[config.mk]
export PLATFORM = asap7
export DESIGN_NAME = vga_sync_monitor
export DESIGN_NICKNAME = d
export VERILOG_FILES = /design/src/rtl/vga_sync_monitor.sv
export SDC_FILE = /design/constraint.sdc
export NUM_CORES = 1
export LEC_CHECK = 0
export BUFFER_PORTS_ARGS = -buffer_cell BUFx2_ASAP7_75t_R
export CAP_MARGIN = 10
export CORE_ASPECT_RATIO = 2
export CORE_MARGIN = 1
export CORE_UTILIZATION = 37
export CORNER = BC
export DETAILED_ROUTE_END_ITERATION = 8
export GPL_TIMING_DRIVEN = 1
export PLACE_DENSITY = 0.61
export SKIP_CTS_REPAIR_TIMING = 1
export SYNTH_ARGS = -nofsm -noshare
export SYNTH_HDL_FRONTEND = slang
export SYNTH_SLANG_ARGS = --single-unit
export TNS_END_PERCENT = 10
[constraint.sdc]
# times in ps, capacitances in fF
create_clock -name clk -period 280 [get_ports clk]
set_input_delay 28 -clock clk [delete_from_list [all_inputs] [get_ports clk]]
set_output_delay 28 -clock clk [all_outputs]
set_load 2 [all_outputs]
[src/rtl/vga_sync_monitor.sv]
// vga_sync_monitor
//   Recovers beam coordinates from the VGA generator's HS/VS pulses, measures
//   line length and frame height, and runs a SEARCH/VERIFY/LOCKED lock FSM
//   against the expected H_TOTAL x V_TOTAL timing.
//
// Ports
//   clk          pixel clock, all logic on rising edge
//   rst_n        synchronous active-low reset
//   HS, VS       horizontal / vertical sync from the generator (active high)
//   hcount       recovered pixel index in the current line
//   vcount       recovered line index in the current frame
//   line_len     clocks in the last completed line (saturating at 1023)
//   frame_lines  lines in the last completed frame (saturating at 1023)
//   locked       timing verified and tracking
//   sync_err     one-cycle pulse on a timing violation while locked
//   endofframe   locked and vcount >= V_EOF_START
module vga_sync_monitor #(
    parameter int unsigned H_TOTAL     = 800,
    parameter int unsigned V_TOTAL     = 525,
    parameter int unsigned V_EOF_START = 516
) (
    input  logic       clk,
    input  logic       rst_n,
    input  logic       HS,
    input  logic       VS,
    output logic [9:0] hcount,
    output logic [9:0] vcount,
    output logic [9:0] line_len,
    output logic [9:0] frame_lines,
    output logic       locked,
    output logic       sync_err,
    output logic       endofframe
);

    localparam logic [9:0] CNT_MAX = '1;
    localparam logic [9:0] H_LAST  = 10'(H_TOTAL - 1);
    localparam logic [9:0] V_LAST  = 10'(V_TOTAL - 1);
    localparam logic [9:0] V_EOF   = 10'(V_EOF_START);

    typedef enum logic [1:0] {
        SEARCH,
        VERIFY,
        LOCKED
    } lock_state_t;

    lock_state_t state, state_nxt;

    logic hs_q, hs_p, vs_q, vs_p;
    logic vs_pend;
    logic fault_seen, fault_seen_nxt;
    logic skip_line, skip_line_nxt;
    logic sync_err_nxt;

    logic hs_rise, vs_rise, v_zero;
    logic line_fault, frame_fault, fault;

    // Edge detection and fault qualification on the registered sync samples
    always_comb begin
        hs_rise = hs_q & ~hs_p;
        vs_rise = vs_q & ~vs_p;
        // A pending VS (or one rising together with HS) makes this HS rise
        // the frame origin.
        v_zero  = hs_rise & (vs_pend | vs_rise);
        // The first HS rise after (re)entering SEARCH/VERIFY measures a line
        // of unknown length, so its length check is masked.
        line_fault  = (hs_rise && !skip_line && (hcount != H_LAST))
                    || (hcount == CNT_MAX);
        frame_fault = (v_zero && (vcount != V_LAST))
                    || (vcount == CNT_MAX);
        fault = line_fault | frame_fault;
    end

    // Lock FSM next-state logic
    always_comb begin
        state_nxt      = state;
        fault_seen_nxt = fault_seen;
        skip_line_nxt  = skip_line & ~hs_rise;
        sync_err_nxt   = 1'b0;

        unique case (state)
            SEARCH: begin
                if (v_zero) begin
                    state_nxt      = VERIFY;
                    fault_seen_nxt = 1'b0;
                    skip_line_nxt  = 1'b1;
                end
            end
            VERIFY: begin
                if (v_zero) begin
                    // Faults on the closing HS rise count against this frame
                    if (fault_seen || fault) begin
                        fault_seen_nxt = 1'b0;
                    end else begin
                        state_nxt = LOCKED;
                    end
                end else begin
                    fault_seen_nxt = fault_seen | fault;
                end
            end
            LOCKED: begin
                if (fault) begin
                    state_nxt      = SEARCH;
                    sync_err_nxt   = 1'b1;
                    skip_line_nxt  = 1'b1;
                    fault_seen_nxt = 1'b0;
                end
            end
            default: begin
                state_nxt = SEARCH;
            end
        endcase
    end

    always_ff @(posedge clk) begin
        if (!rst_n) begin
            hs_q        <= 1'b0;
            hs_p        <= 1'b0;
            vs_q        <= 1'b0;
            vs_p        <= 1'b0;
            vs_pend     <= 1'b0;
            hcount      <= '0;
            vcount      <= '0;
            line_len    <= '0;
            frame_lines <= '0;
            state       <= SEARCH;
            fault_seen  <= 1'b0;
            skip_line   <= 1'b1;
            sync_err    <= 1'b0;
        end else begin
            hs_q <= HS;
            hs_p <= hs_q;
            vs_q <= VS;
            vs_p <= vs_q;

            if (hs_rise) begin
                hcount   <= '0;
                line_len <= (hcount == CNT_MAX) ? CNT_MAX : hcount + 10'd1;
            end else if (hcount != CNT_MAX) begin
                hcount <= hcount + 10'd1;
            end

            if (v_zero) begin
                vcount      <= '0;
                frame_lines <= (vcount == CNT_MAX) ? CNT_MAX : vcount + 10'd1;
                vs_pend     <= 1'b0;
            end else begin
                if (hs_rise && (vcount != CNT_MAX)) begin
                    vcount <= vcount + 10'd1;
                end
                if (vs_rise) begin
                    vs_pend <= 1'b1;
                end
            end

            state      <= state_nxt;
            fault_seen <= fault_seen_nxt;
            skip_line  <= skip_line_nxt;
            sync_err   <= sync_err_nxt;
        end
    end

    assign locked     = (state == LOCKED);
    assign endofframe = locked && (vcount >= V_EOF);

endmodule
[asap7_excerpts/config.mk]
# Excerpt of asap7/config.mk
# A value set with ?= is a default, which the design's own settings replace.
export DONT_USE_CELLS          = *x1p*_ASAP7* *xp*_ASAP7*
export DONT_USE_CELLS          += SDF* ICG*
export IO_PLACER_H             ?= M4
export IO_PLACER_V             ?= M5
export MIN_ROUTING_LAYER       ?= M2
export MIN_CLK_ROUTING_LAYER   ?= M4
export MAX_ROUTING_LAYER       ?= M7
[asap7_excerpts/tech.lef]
# Excerpt of asap7/lef/asap7_tech_1x_201209.lef
LAYER M1
  TYPE ROUTING ;
  DIRECTION VERTICAL ;
  PITCH 0.036 ;
  WIDTH 0.018 ;
END M1
LAYER M2
  TYPE ROUTING ;
  DIRECTION HORIZONTAL ;
  WIDTH 0.018 ;
  PITCH 0.045 0.036 ;
END M2
LAYER M3
  TYPE ROUTING ;
  DIRECTION VERTICAL ;
  PITCH 0.036 ;
  WIDTH 0.018 ;
END M3
LAYER M4
  TYPE ROUTING ;
  DIRECTION HORIZONTAL ;
  PITCH 0.048 ;
  WIDTH 0.024 ;
END M4
LAYER M5
  TYPE ROUTING ;
  DIRECTION VERTICAL ;
  PITCH 0.048 ;
  WIDTH 0.024 ;
END M5
LAYER M6
  TYPE ROUTING ;
  DIRECTION HORIZONTAL ;
  PITCH 0.064 ;
  WIDTH 0.032 ;
END M6
LAYER M7
  TYPE ROUTING ;
  DIRECTION VERTICAL ;
  PITCH 0.064 ;
  WIDTH 0.032 ;
  TYPE ROUTING ;
  DIRECTION VERTICAL ;
END M7
# Excerpt of asap7/lef/asap7sc7p5t_28_R_1x_220121a.lef
SITE asap7sc7p5t
  CLASS CORE ;
  SIZE 0.054 BY 0.270 ;
END asap7sc7p5t
[asap7_excerpts/setRC.tcl]
# Excerpt of asap7/setRC.tcl
# kohm/um and fF/um, for estimates until the routed wires are extracted.
set_layer_rc -layer M2 -resistance 4.62311E-02 -capacitance 1.84542E-01
set_layer_rc -layer M3 -resistance 3.63251E-02 -capacitance 1.53955E-01
set_layer_rc -layer M4 -resistance 2.03083E-02 -capacitance 1.89434E-01
set_layer_rc -layer M5 -resistance 1.93005E-02 -capacitance 1.71593E-01
set_layer_rc -layer M6 -resistance 1.18619E-02 -capacitance 1.76146E-01
set_layer_rc -layer M7 -resistance 1.25311E-02 -capacitance 1.47030E-01
set_wire_rc -signal -resistance 3.23151E-02 -capacitance 1.73323E-01
set_wire_rc -clock -resistance 5.13971E-02 -capacitance 1.44549E-01
[asap7_excerpts/cells.lib]
/* Excerpt of the cell library that the flow read, with its values unchanged. It holds, for a
   selection of cell families, the type with the most instances after synthesis of run 1. Some cells
   of the worst setup path after layout of run 1 are included. Delay tables are given for some arcs
   of that path, cut to the rows and columns near its slews and loads. Further tables are examples,
   with their first few index points only. All files have the units and conditions of the first.
   Other cells, attributes and tables are omitted. */
/* asap7/lib/NLDM/asap7sc7p5t_INVBUF_RVT_FF_nldm_220122.lib.gz */
library (asap7sc7p5t_INVBUF_RVT_FF_nldm_211120) {
  delay_model : table_lookup;
  capacitive_load_unit (1,ff);
  leakage_power_unit : "1pW";
  time_unit : "1ps";
  voltage_unit : "1V";
  nom_temperature : 0;
  nom_voltage : 0.77;
  operating_conditions (PVT_0P77V_0C) {
    process : 1;
    temperature : 0;
    voltage : 0.77;
  }
  cell (INVx1_ASAP7_75t_R) {
    area : 0.04374;
    leakage_power () {
      value : 32.6162;
    }
    pin (Y) {
      direction : output;
      function : "!A";
      max_capacitance : 46.08;
    }
    pin (A) {
      direction : input;
      capacitance : 0.683716;
    }
  }
}
/* asap7/lib/NLDM/asap7sc7p5t_OA_RVT_FF_nldm_211120.lib.gz */
library (asap7sc7p5t_OA_RVT_FF_nldm_211120) {
  power_lut_template (power_template_7x7_x1) {
    variable_1 : input_transition_time;
    variable_2 : total_output_net_capacitance;
  }
  cell (OA211x2_ASAP7_75t_R) {
    area : 0.11664;
    leakage_power () {
      value : 109.87;
    }
    pin (Y) {
      direction : output;
      function : "(A1 * B * C) + (A2 * B * C)";
      max_capacitance : 92.16;
      internal_power () {
        related_pin : "C";
        when : "(!A1 * A2 * B)";
        rise_power (power_template_7x7_x1) {
          index_1 ("5, 10, 20");
          index_2 ("1.44, 2.88, 5.76");
          values ( \
            "0.241871, 0.248194, 0.257926", \
            "0.239628, 0.245737, 0.255553", \
            "0.236844, 0.242005, 0.245015" \
          );
        }
      }
    }
    pin (A1) {
      direction : input;
      capacitance : 0.541166;
    }
    pin (A2) {
      direction : input;
      capacitance : 0.570419;
    }
    pin (B) {
      direction : input;
      capacitance : 0.437017;
    }
    pin (C) {
      direction : input;
      capacitance : 0.447261;
    }
  }
}
/* asap7/lib/NLDM/asap7sc7p5t_SIMPLE_RVT_FF_nldm_211120.lib.gz */
library (asap7sc7p5t_SIMPLE_RVT_FF_nldm_250407) {
  lu_table_template (delay_template_7x7) {
    variable_1 : input_net_transition;
    variable_2 : total_output_net_capacitance;
  }
  cell (AND2x2_ASAP7_75t_R) {
    area : 0.08748;
    pin (Y) {
      direction : output;
      function : "(A * B)";
      max_capacitance : 92.16;
      timing () {
        related_pin : "B";
        timing_sense : positive_unate;
        timing_type : combinational;
        cell_rise (delay_template_7x7) {
          index_1 ("5, 10, 20");
          index_2 ("1.44, 2.88");
          values ( \
            "14.5526, 17.064", \
            "16.0074, 18.5079", \
            "18.674, 21.1732" \
          );
        }
      }
    }
    pin (A) {
      direction : input;
      capacitance : 0.565527;
    }
    pin (B) {
      direction : input;
      capacitance : 0.577011;
    }
  }
  cell (NAND2x2_ASAP7_75t_R) {
    area : 0.1458;
    pin (Y) {
      direction : output;
      function : "(!A) + (!B)";
      max_capacitance : 92.16;
      timing () {
        related_pin : "B";
        timing_sense : negative_unate;
        timing_type : combinational;
        cell_rise (delay_template_7x7) {
          index_1 ("20, 40, 80");
          index_2 ("2.88, 5.76, 11.52, 23.04");
          values ( \
            "12.9648, 17.418, 25.23, 40.6147", \
            "17.103, 22.9483, 32.1045, 47.5638", \
            "23.1983, 30.8732, 42.9056, 61.3501" \
          );
        }
      }
    }
    pin (A) {
      direction : input;
      capacitance : 2.09909;
    }
    pin (B) {
      direction : input;
      capacitance : 2.22176;
    }
  }
  cell (OR3x2_ASAP7_75t_R) {
    area : 0.10206;
    pin (Y) {
      direction : output;
      function : "(A) + (B) + (C)";
      max_capacitance : 92.16;
      timing () {
        related_pin : "A";
        timing_sense : positive_unate;
        timing_type : combinational;
        cell_fall (delay_template_7x7) {
          index_1 ("40, 80");
          index_2 ("2.88, 5.76");
          values ( \
            "35.246, 39.9826", \
            "43.2826, 48.1743" \
          );
        }
      }
    }
    pin (A) {
      direction : input;
      capacitance : 0.654571;
    }
    pin (B) {
      direction : input;
      capacitance : 0.613134;
    }
    pin (C) {
      direction : input;
      capacitance : 0.643408;
    }
  }
  cell (XNOR2x2_ASAP7_75t_R) {
    area : 0.16038;
    pin (Y) {
      direction : output;
      function : "(A * B) + (!A * !B)";
      max_capacitance : 92.16;
      timing () {
        related_pin : "B";
        timing_sense : non_unate;
        timing_type : combinational;
        cell_rise (delay_template_7x7) {
          index_1 ("40, 80");
          index_2 ("1.44, 2.88, 5.76");
          values ( \
            "27.984, 30.251, 34.3231", \
            "33.1852, 35.4639, 39.5367" \
          );
        }
      }
    }
    pin (A) {
      direction : input;
      capacitance : 1.08224;
    }
    pin (B) {
      direction : input;
      capacitance : 1.01434;
    }
  }
}
/* asap7/lib/NLDM/asap7sc7p5t_SEQ_RVT_FF_nldm_220123.lib */
library (asap7sc7p5t_SEQ_RVT_FF_nldm_220123) {
  lu_table_template (delay_template_7x7) {
    variable_1 : input_net_transition;
    variable_2 : total_output_net_capacitance;
  }
  power_lut_template (passive_power_template_7x1) {
    variable_1 : input_transition_time;
  }
  cell (DFFHQNx1_ASAP7_75t_R) {
    area : 0.2916;
    leakage_power () {
      value : 150.698;
    }
    pin (QN) {
      direction : output;
      function : "IQN";
      max_capacitance : 46.08;
      timing () {
        related_pin : "CLK";
        timing_sense : non_unate;
        timing_type : rising_edge;
        cell_fall (delay_template_7x7) {
          index_1 ("10, 20");
          index_2 ("5.76, 11.52, 23.04");
          values ( \
            "51.954, 66.7169, 93.9906", \
            "54.6668, 69.46, 96.7046" \
          );
        }
      }
    }
    pin (CLK) {
      direction : input;
      capacitance : 0.52201;
      internal_power () {
        when : "(!D * !QN)";
        fall_power (passive_power_template_7x1) {
          index_1 ("5, 10");
          values ( \
            "0.729938, 0.724046" \
          );
        }
      }
    }
    pin (D) {
      direction : input;
      capacitance : 0.62135;
    }
    ff (IQN,IQNN) {
      clocked_on : "CLK";
      next_state : "!D";
    }
  }
}
# The excerpt's cells in the synthesized netlist of run 1
[synth_cell_usage] cell="DFFHQNx1" count=50 area_um2=14.580
[synth_cell_usage] cell="INVx1" count=49 area_um2=2.143
[synth_cell_usage] cell="OA211x2" count=21 area_um2=2.449
[synth_cell_usage] cell="AND2x2" count=12 area_um2=1.050
[synth_cell_usage] cell="XNOR2x2" count=8 area_um2=1.283
[synth_cell_usage] cell="NAND2x2" count=1 area_um2=0.146
[synth_cell_usage] cell="OR3x2" count=1 area_um2=0.102
[synth_cell_usage] cell="other types (26)" count=128 area_um2=12.947
[synth_cell_usage] cell="all cells" count=270 area_um2=34.700

# Cell delays on the worst setup path of the routed design of run 1
# With extracted wires. A load is pins plus wire; the timer also models wire resistance, so a delay can differ from the table's value at that load.
[layout_path_start] path_kind="reg-to-reg" launch_clock_arrival_ps=42.7
[layout_arcs] cell="DFFHQNx1" pins="CLK->QN" edge_in_out="rise->fall" wire_delay_in_ps=0.0 input_transition_ps=19.8 fanout=8 output_load_fF=6.69 cell_delay_ps=56.8 out_arrival_ps=99.4
[layout_arcs] cell="OR4x1" pins="A->Y" edge_in_out="fall->fall" wire_delay_in_ps=0.5 input_transition_ps=44.1 fanout=7 output_load_fF=6.81 cell_delay_ps=49.0 out_arrival_ps=148.9
[layout_arcs] cell="OR3x2" pins="A->Y" edge_in_out="fall->fall" wire_delay_in_ps=0.4 input_transition_ps=41.9 fanout=5 output_load_fF=5.52 cell_delay_ps=39.8 out_arrival_ps=189.0
[layout_arcs] cell="NAND2x2" pins="B->Y" edge_in_out="fall->rise" wire_delay_in_ps=0.4 input_transition_ps=21.6 fanout=12 output_load_fF=10.35 cell_delay_ps=23.5 out_arrival_ps=212.9
[layout_arcs] cell="XNOR2x2" pins="B->Y" edge_in_out="rise->rise" wire_delay_in_ps=0.9 input_transition_ps=42.1 fanout=1 output_load_fF=0.59 cell_delay_ps=26.9 out_arrival_ps=240.8
[layout_arcs] cell="AND2x2" pins="B->Y" edge_in_out="rise->rise" wire_delay_in_ps=0.0 input_transition_ps=7.2 fanout=1 output_load_fF=0.66 cell_delay_ps=13.8 out_arrival_ps=254.6
[layout_capture] arrival_ps=254.6 required_time_ps=317.8 setup_slack_ps=63.2

==> flow_summary_export.csv, run 1 <==
group,metric,value,unit
outcome,status,"complete, no violations",
timing,finalCritPeriodShare,0.774,
worst_setup_path,path_buf_inv,0,
place,numPortBuffers,46,
worst_setup_path,critPathTopFamily,"simple AND/OR/NAND/NOR gates",
cts,clock_latency,44,ps
worst_setup_path,crit_type,"reg -> reg",
worst_setup_path,cp_max_fo,12,
grt,grt_use_total,0.0628,
worst_setup_path,reg2reg_slack,63,ps
timing,slew_headroom,0.728,
worst_setup_path,r2r-start,"vcount[0]$_SDFFE_PP0P_",
floorplan,die_y,15.7,um
grt,grt_pass1_vias,2323,
worst_setup_path,cp_data_required_time,318,ps
timing,fin_skew,2.57,ps
power,p_leak,25.9,nW
grt,grt_pass1_wl,1.10,mm
final_layout,area_growth,18.4,%
worst_setup_path,cp.arrival,255,ps
floorplan,start_util,0.378,
timing,final_max_slew_viol_count,0,
timing,finalWorstSetupSlack,63.2,ps
worst_setup_path,cp.depth,5,
power,powerDensity,12700,mW/mm^2
final_layout,diodes,0,
cts,tritoncts,"done",
power,ir_worst_vdd,2.85,mV
detailed_routing,drt-initial-drc-count,37,
grt,grt_max_degree,32,
cts,clk_pin_slew,20,ps
place,pre_cts_slack,59.2,ps
timing,finalSetupViolCount,0,
timing,hold_viol,0,
detailed_routing,remaining_drc_errors,0,
synthesis,synth_fp_nets,274,
synthesis,syn_area_per_cell,0.129,sq um
cts,htree_num_levels,2,
timing,rsz0062_at_grt,"no",
timing,timing.final.crit_period,217,ps
place,hpwl,533,um
synthesis,postSynthCellCount,270,
synthesis,yosys_warnings,1,
detailed_routing,antenna_left,0,
floorplan,rows,50,
synthesis,netlist_area,34.7,sq um
detailed_routing,wirelength,686,um
timing,fmax,4610,MHz
detailed_routing,dr.pass1.iters,2,
synthesis,synth_cell_type_count,33,
synthesis,synth-seq-area-share,0.420,
timing,setup-tns-final,0,ps
worst_setup_path,critical_path.startpoint,"vcount[0]$_SDFFE_PP0P_",
floorplan,coreArea,91.9,sq um
worst_setup_path,slowest_delay,57,ps
cts,cts_buffers,5,
detailed_routing,wl_per_cell,1.66,um
synthesis,synth-async-reset-ratio,0,
worst_setup_path,r2r_end,"vcount[0]$_SDFFE_PP0P_",
cts,cts-root-buf,"BUFx4",
worst_setup_path,crit_path_cell_trace,"OR4x1 -> OR3x2 -> NAND2x2 -> XNOR2x2 -> AND2x2",
final_layout,drive_gt1_frac,0.414,
synthesis,synth_ff_type,"DFFHQNx1",
job,cap_violations,0,
detailed_routing,vias_per_cell,5.67,
worst_setup_path,critPathSlowestCell,"DFFHQNx1",
worst_setup_path,endpoint,"vcount[0]$_SDFFE_PP0P_",
detailed_routing,num_vias,2349,
floorplan,dieArea,139,sq um
place,globalplace.congestion,0.528,
worst_setup_path,critPathCaptureType,"register",
floorplan,io_pins,47,
grt,globalRouteOverflowTotal,0,
floorplan,die_w,8.85,um
cts,clockBufferDepth,2,
min_path,hold_path_class,"in -> reg",
cts,cts.sinks,50,
synthesis,ys_seq_elements,50,
timing,max_slew.worst_pin.slew,87.0,ps
final_layout,nets,317,
worst_setup_path,r2r.worst_path.cells,5,
final_layout,fillers,508,
worst_setup_path,critPathLaunchType,"register",
cells in the mapped netlist (3+ instances only):
| library cell | instances | area share |
|---|---|---|
| OA21x2 | 16 | 0.047 |
| XNOR2x2 | 8 | 0.037 |
| NOR2x1 | 11 | 0.028 |
| AO21x1 | 15 | 0.038 |
| DFFHQNx1 | 50 | 0.42 |
| OR2x2 | 6 | 0.015 |
| AND2x2 | 12 | 0.030 |
| OA211x2 | 21 | 0.071 |
| OAI22x1 | 4 | 0.017 |
| BUFx2 | 11 | 0.023 |
| INVx1 | 49 | 0.062 |
| AND3x1 | 9 | 0.023 |
| AND5x1 | 3 | 0.010 |
| NAND2x1 | 10 | 0.025 |
| OAI21x1 | 9 | 0.030 |
| OR3x1 | 13 | 0.033 |
through the flow:
step	hold WS [ps]	cells	cell area, sq um	power [mW]	utilization
after global routing	4.76	414	41.1	0.534	0.447
after CTS	-7.13	412	41.0	0.525	0.446
after global placement	35.2	404	40.0	0.367	0.436
after detailed placement	35.5	404	40.0	0.367	0.436
final	5.79	414	41.1	0.522	0.447
after floorplan	30.2	270	34.7	0.354	-
metal layers:
metal,global-route usage,vias up,routed length (um)
M6,0,0,0
M4,0.0198,30,40
M2,0.107,1250,227
M7,0,-,0
M5,0.0238,0,24
M3,0.149,82,393
M1,-,987,-
worst min-delay path by stage:
stage	from	endpoint	cells past startpoint
detailed placement	line_len[7]$_SDFFE_PN0P_	line_len[7]$_SDFFE_PN0P_	1
global route	VS	vs_q$_SDFF_PN0_	3
finish	HS	hs_q$_SDFF_PN0_	3
CTS	VS	vs_q$_SDFF_PN0_	2
floorplan	HS	hs_q$_SDFF_PN0_	1
global placement	line_len[7]$_SDFFE_PN0P_	line_len[7]$_SDFFE_PN0P_	1
power breakdown:
part	internal (mW)	switching (mW)
Clock	0.0802	0.0856
Combinational	0.0328	0.0348
Sequential	0.281	0.00780
Total	0.394	0.128
area by class of cell:
type / instances / area [sq um] / area share
Multi-Input combinational cell: 158 / 16.9 / 0.412
Sequential cell: 50 / 14.6 / 0.355
Timing Repair Buffer: 49 / 3.59 / 0.0873
Tap cell: 100 / 2.92 / 0.0709
Inverter: 49 / 2.14 / 0.0521
Clock buffer: 8 / 0.933 / 0.0227
cell families (layout without fill, tap and decap cells):
family	after synthesis	after routing	synth area share
AND/OR/NAND/NOR	79	79	0.218
flip-flops	50	50	0.420
buffers and inverters	62	106	0.0916
XOR/XNOR	9	9	0.0416
AO/OA/AOI/OAI	70	70	0.229
sequential cells by signal, indices dropped and copies added, names as in the netlist:
register	flops
hs_p	1
vs_q	1
vs_p	1
skip_line	1
line_len	10
hs_q	1
state	2
hcount	10
vcount	10
fault_seen	1
sync_err	1
vs_pend	1
frame_lines	10
worst min-delay path, stage by stage:
cell and delay, ps:
BUFx2 10, BUFx2 12, AND2x2 12
layout by cell type, fill, tap and decap left out, drive strengths merged:
cell type  synthesis  layout
BUF               13      57
DFFHQN            50      50
INV               49      49
OA211             21      21
OA21              16      16
AO21              15      15
OR3               15      15
AND2              12      12
NOR2              11      11
NAND2             11      11
AND3               9       9
OAI21              9       9
XNOR2              8       8
OR2                8       8
OAI22              4       4
AND5               3       3
OR4                3       3
OR5                3       3
NOR3               2       2
OA31               2       2
AOI211             2       2
XOR2               1       1
AND4               1       1
NAND3              1       1
AO32               1       1
No activity file was read; power rests on OpenSTA's default activity.
==> inputs of run 2 (changes only) <==
--- a/config.mk
+++ b/config.mk
@@ -13,7 +13,7 @@
 export CORNER = BC
 export DETAILED_ROUTE_END_ITERATION = 8
 export GPL_TIMING_DRIVEN = 1
-export PLACE_DENSITY = 0.61
+export PLACE_DENSITY = 0.63
 export SKIP_CTS_REPAIR_TIMING = 1
 export SYNTH_ARGS = -nofsm -noshare
 export SYNTH_HDL_FRONTEND = slang
==> constraint.sdc (replaced) <==
# times in ps, capacitances in fF
create_clock -name clk -period 190 [get_ports clk]
set_input_delay 19 -clock clk [delete_from_list [all_inputs] [get_ports clk]]
set_output_delay 19 -clock clk [all_outputs]
set_load 2 [all_outputs]
==> flow_summary_export.csv, run 2 (synthesis results as in run 1) <==
group,metric,value,unit
outcome,status,"finished, violations left",
outcome,violations,"negative setup slack",
cts,cts_buffers,5,
final_layout,fin_area,44.9,sq um
job,cap_violations,0,
timing,timing.final.crit_period,199,ps
final_layout,final_common_cell,"BUFx2",
detailed_routing,wl_m4,46,um
power,power.switching,0.207,mW
detailed_routing,drt-initial-drc-count,20,
detailed_routing,wirelength,720,um
worst_setup_path,critPathLaunchType,"register",
floorplan,io_pins,47,
place,post_dp_cell_area,43.1,sq um
timing,rsz0062_at_grt,"yes",
grt,grt_pass1_wl,1.17,mm
detailed_routing,vias_per_cell,5.59,
cts,htree_num_levels,2,
timing,hold_viol,0,
place,numPortBuffers,46,
worst_setup_path,critPathSlowestCell,"OR5x2",
floorplan,rows,50,
final_layout,drive_gt1_frac,0.496,
timing,slew_headroom,0.726,
timing,finalWorstSetupSlack,-9.01,ps
final_layout,nets,360,
detailed_routing,antenna_left,0,
worst_setup_path,crit_path_cell_trace,"OR5x2 -> OR5x1 -> NAND3x1 -> AND5x1 -> OA31x2",
cts,clk_pin_slew,22,ps
detailed_routing,dr.pass1.iters,2,
cts,cts-root-buf,"BUFx4",
floorplan,dieArea,139,sq um
timing,finalSetupViolCount,4,
power,pwr-share-clk,0.285,
floorplan,die_y,15.7,um
final_layout,fillers,527,
power,p_int,0.547,mW
timing,fmax,5020,MHz
grt,grt_pass1_vias,2540,
timing,final_max_slew_viol_count,0,
detailed_routing,num_vias,2556,
final_layout,area_growth,29.5,%
timing,setup-tns-final,-20.3,ps
detailed_routing,wl_per_cell,1.58,um
power,p_leak,31.7,nW
worst_setup_path,cp.arrival,237,ps
grt,grt_use_total,0.0667,
final_layout,diodes,0,
cts,tritoncts,"done",
grt,globalRouteOverflowTotal,0,
detailed_routing,remaining_drc_errors,0,
cts,clock_latency,45,ps
power,netSwitchingFraction,0.274,
power,seq_power_share,0.558,
floorplan,start_util,0.378,
worst_setup_path,cp_data_required_time,228,ps
worst_setup_path,slowest_delay,48,ps
cts,clockBufferDepth,2,
timing,timing.hold.ws,7.30,ps
floorplan,die_w,8.85,um
power,power,0.754,mW
timing,fin_skew,3.12,ps
place,globalplace.congestion,0.527,
timing,max_slew.worst_pin.slew,87.7,ps
detailed_routing,wl_m2,237,um
power,pwr-share-comb,0.157,
min_path,hold_path_class,"in -> reg",
floorplan,coreArea,91.9,sq um
power,ir_worst_vdd,4.14,mV
worst_setup_path,crit_type,"reg -> reg",
place,pre_cts_slack,-9.87,ps
power,powerDensity,16800,mW/mm^2
place,hpwl,573,um
cts,cts.sinks,50,
final_layout,layout_common_cells,"BUFx2, DFFHQNx1, INVx1, BUFx3, OA211x2",
grt,grt_max_degree,18,
detailed_routing,dr_wl_m3,414,um
worst_setup_path,critPathCaptureType,"register",
worst_setup_path,cp_max_fo,7,
timing,finalCritPeriodShare,1.05,
==> run 2: changes by cell type in the layout (fill, tap and decap cells not counted), sizes merged <==
cell  change
INV       +3
BUF      +40
==> run 2: power groups by stage <==
stage | Sequential (mW) | Combinational (mW) | Clock [mW]
after floorplan | 0.437 | 0.0853 | 0
after global placement | 0.437 | 0.115 | 0
after detailed placement | 0.437 | 0.115 | 0
after CTS | 0.421 | 0.115 | 0.218
after global routing | 0.422 | 0.125 | 0.227
final | 0.421 | 0.119 | 0.215
==> run 2: worst max-delay path, delay by kind of cell, from the launching register on <==
kind            cells  cell delay, ps
compound gates      1              22
simple gates        4             128
flops               1              41
==> run 2: path summary, 6_finish.rpt <==
path,start,to,slack [ps],cells after the start
worst max-delay path,hcount[3]$_SDFFE_PP0P_,fault_seen$_SDFFE_PN0P_,-9,5
worst min-delay path,HS,hs_q$_SDFF_PN0_,7,4
worst max register to register,hcount[3]$_SDFFE_PP0P_,fault_seen$_SDFFE_PN0P_,-9,5
worst min register to register,line_len[1]$_SDFFE_PN0P_,line_len[1]$_SDFFE_PN0P_,36,1
==> run 2: routing by layer <==
| layer | share of wire | GRT usage | vias to the layer above |
|---|---|---|---|
| M6 | 0 | 0 | 0 |
| M3 | 0.58 | 0.161 | 93 |
| M1 | - | - | 1073 |
| M4 | 0.064 | 0.0207 | 30 |
| M2 | 0.33 | 0.113 | 1360 |
| M5 | 0.029 | 0.0226 | 0 |
| M7 | 0 | 0 | - |
==> run 2: cell type report <==
cell class / instances / area [sq um] / share of cell area
multi-input combinational: 158 / 17.1 / 0.381
sequential: 50 / 14.6 / 0.325
timing repair buffer: 92 / 7.36 / 0.164
tap: 100 / 2.92 / 0.0649
inverter: 49 / 2.17 / 0.0484
clock buffer: 5 / 0.510 / 0.0114
clock inverter: 3 / 0.248 / 0.00552
==> run 2: stage by stage <==
| step | utilization | std cells |
|---|---|---|
| floorplan | - | 270 |
| global placement | 0.470 | 439 |
| detailed placement | 0.470 | 439 |
| CTS | 0.478 | 447 |
| global route | 0.489 | 457 |
| finish | 0.489 | 457 |
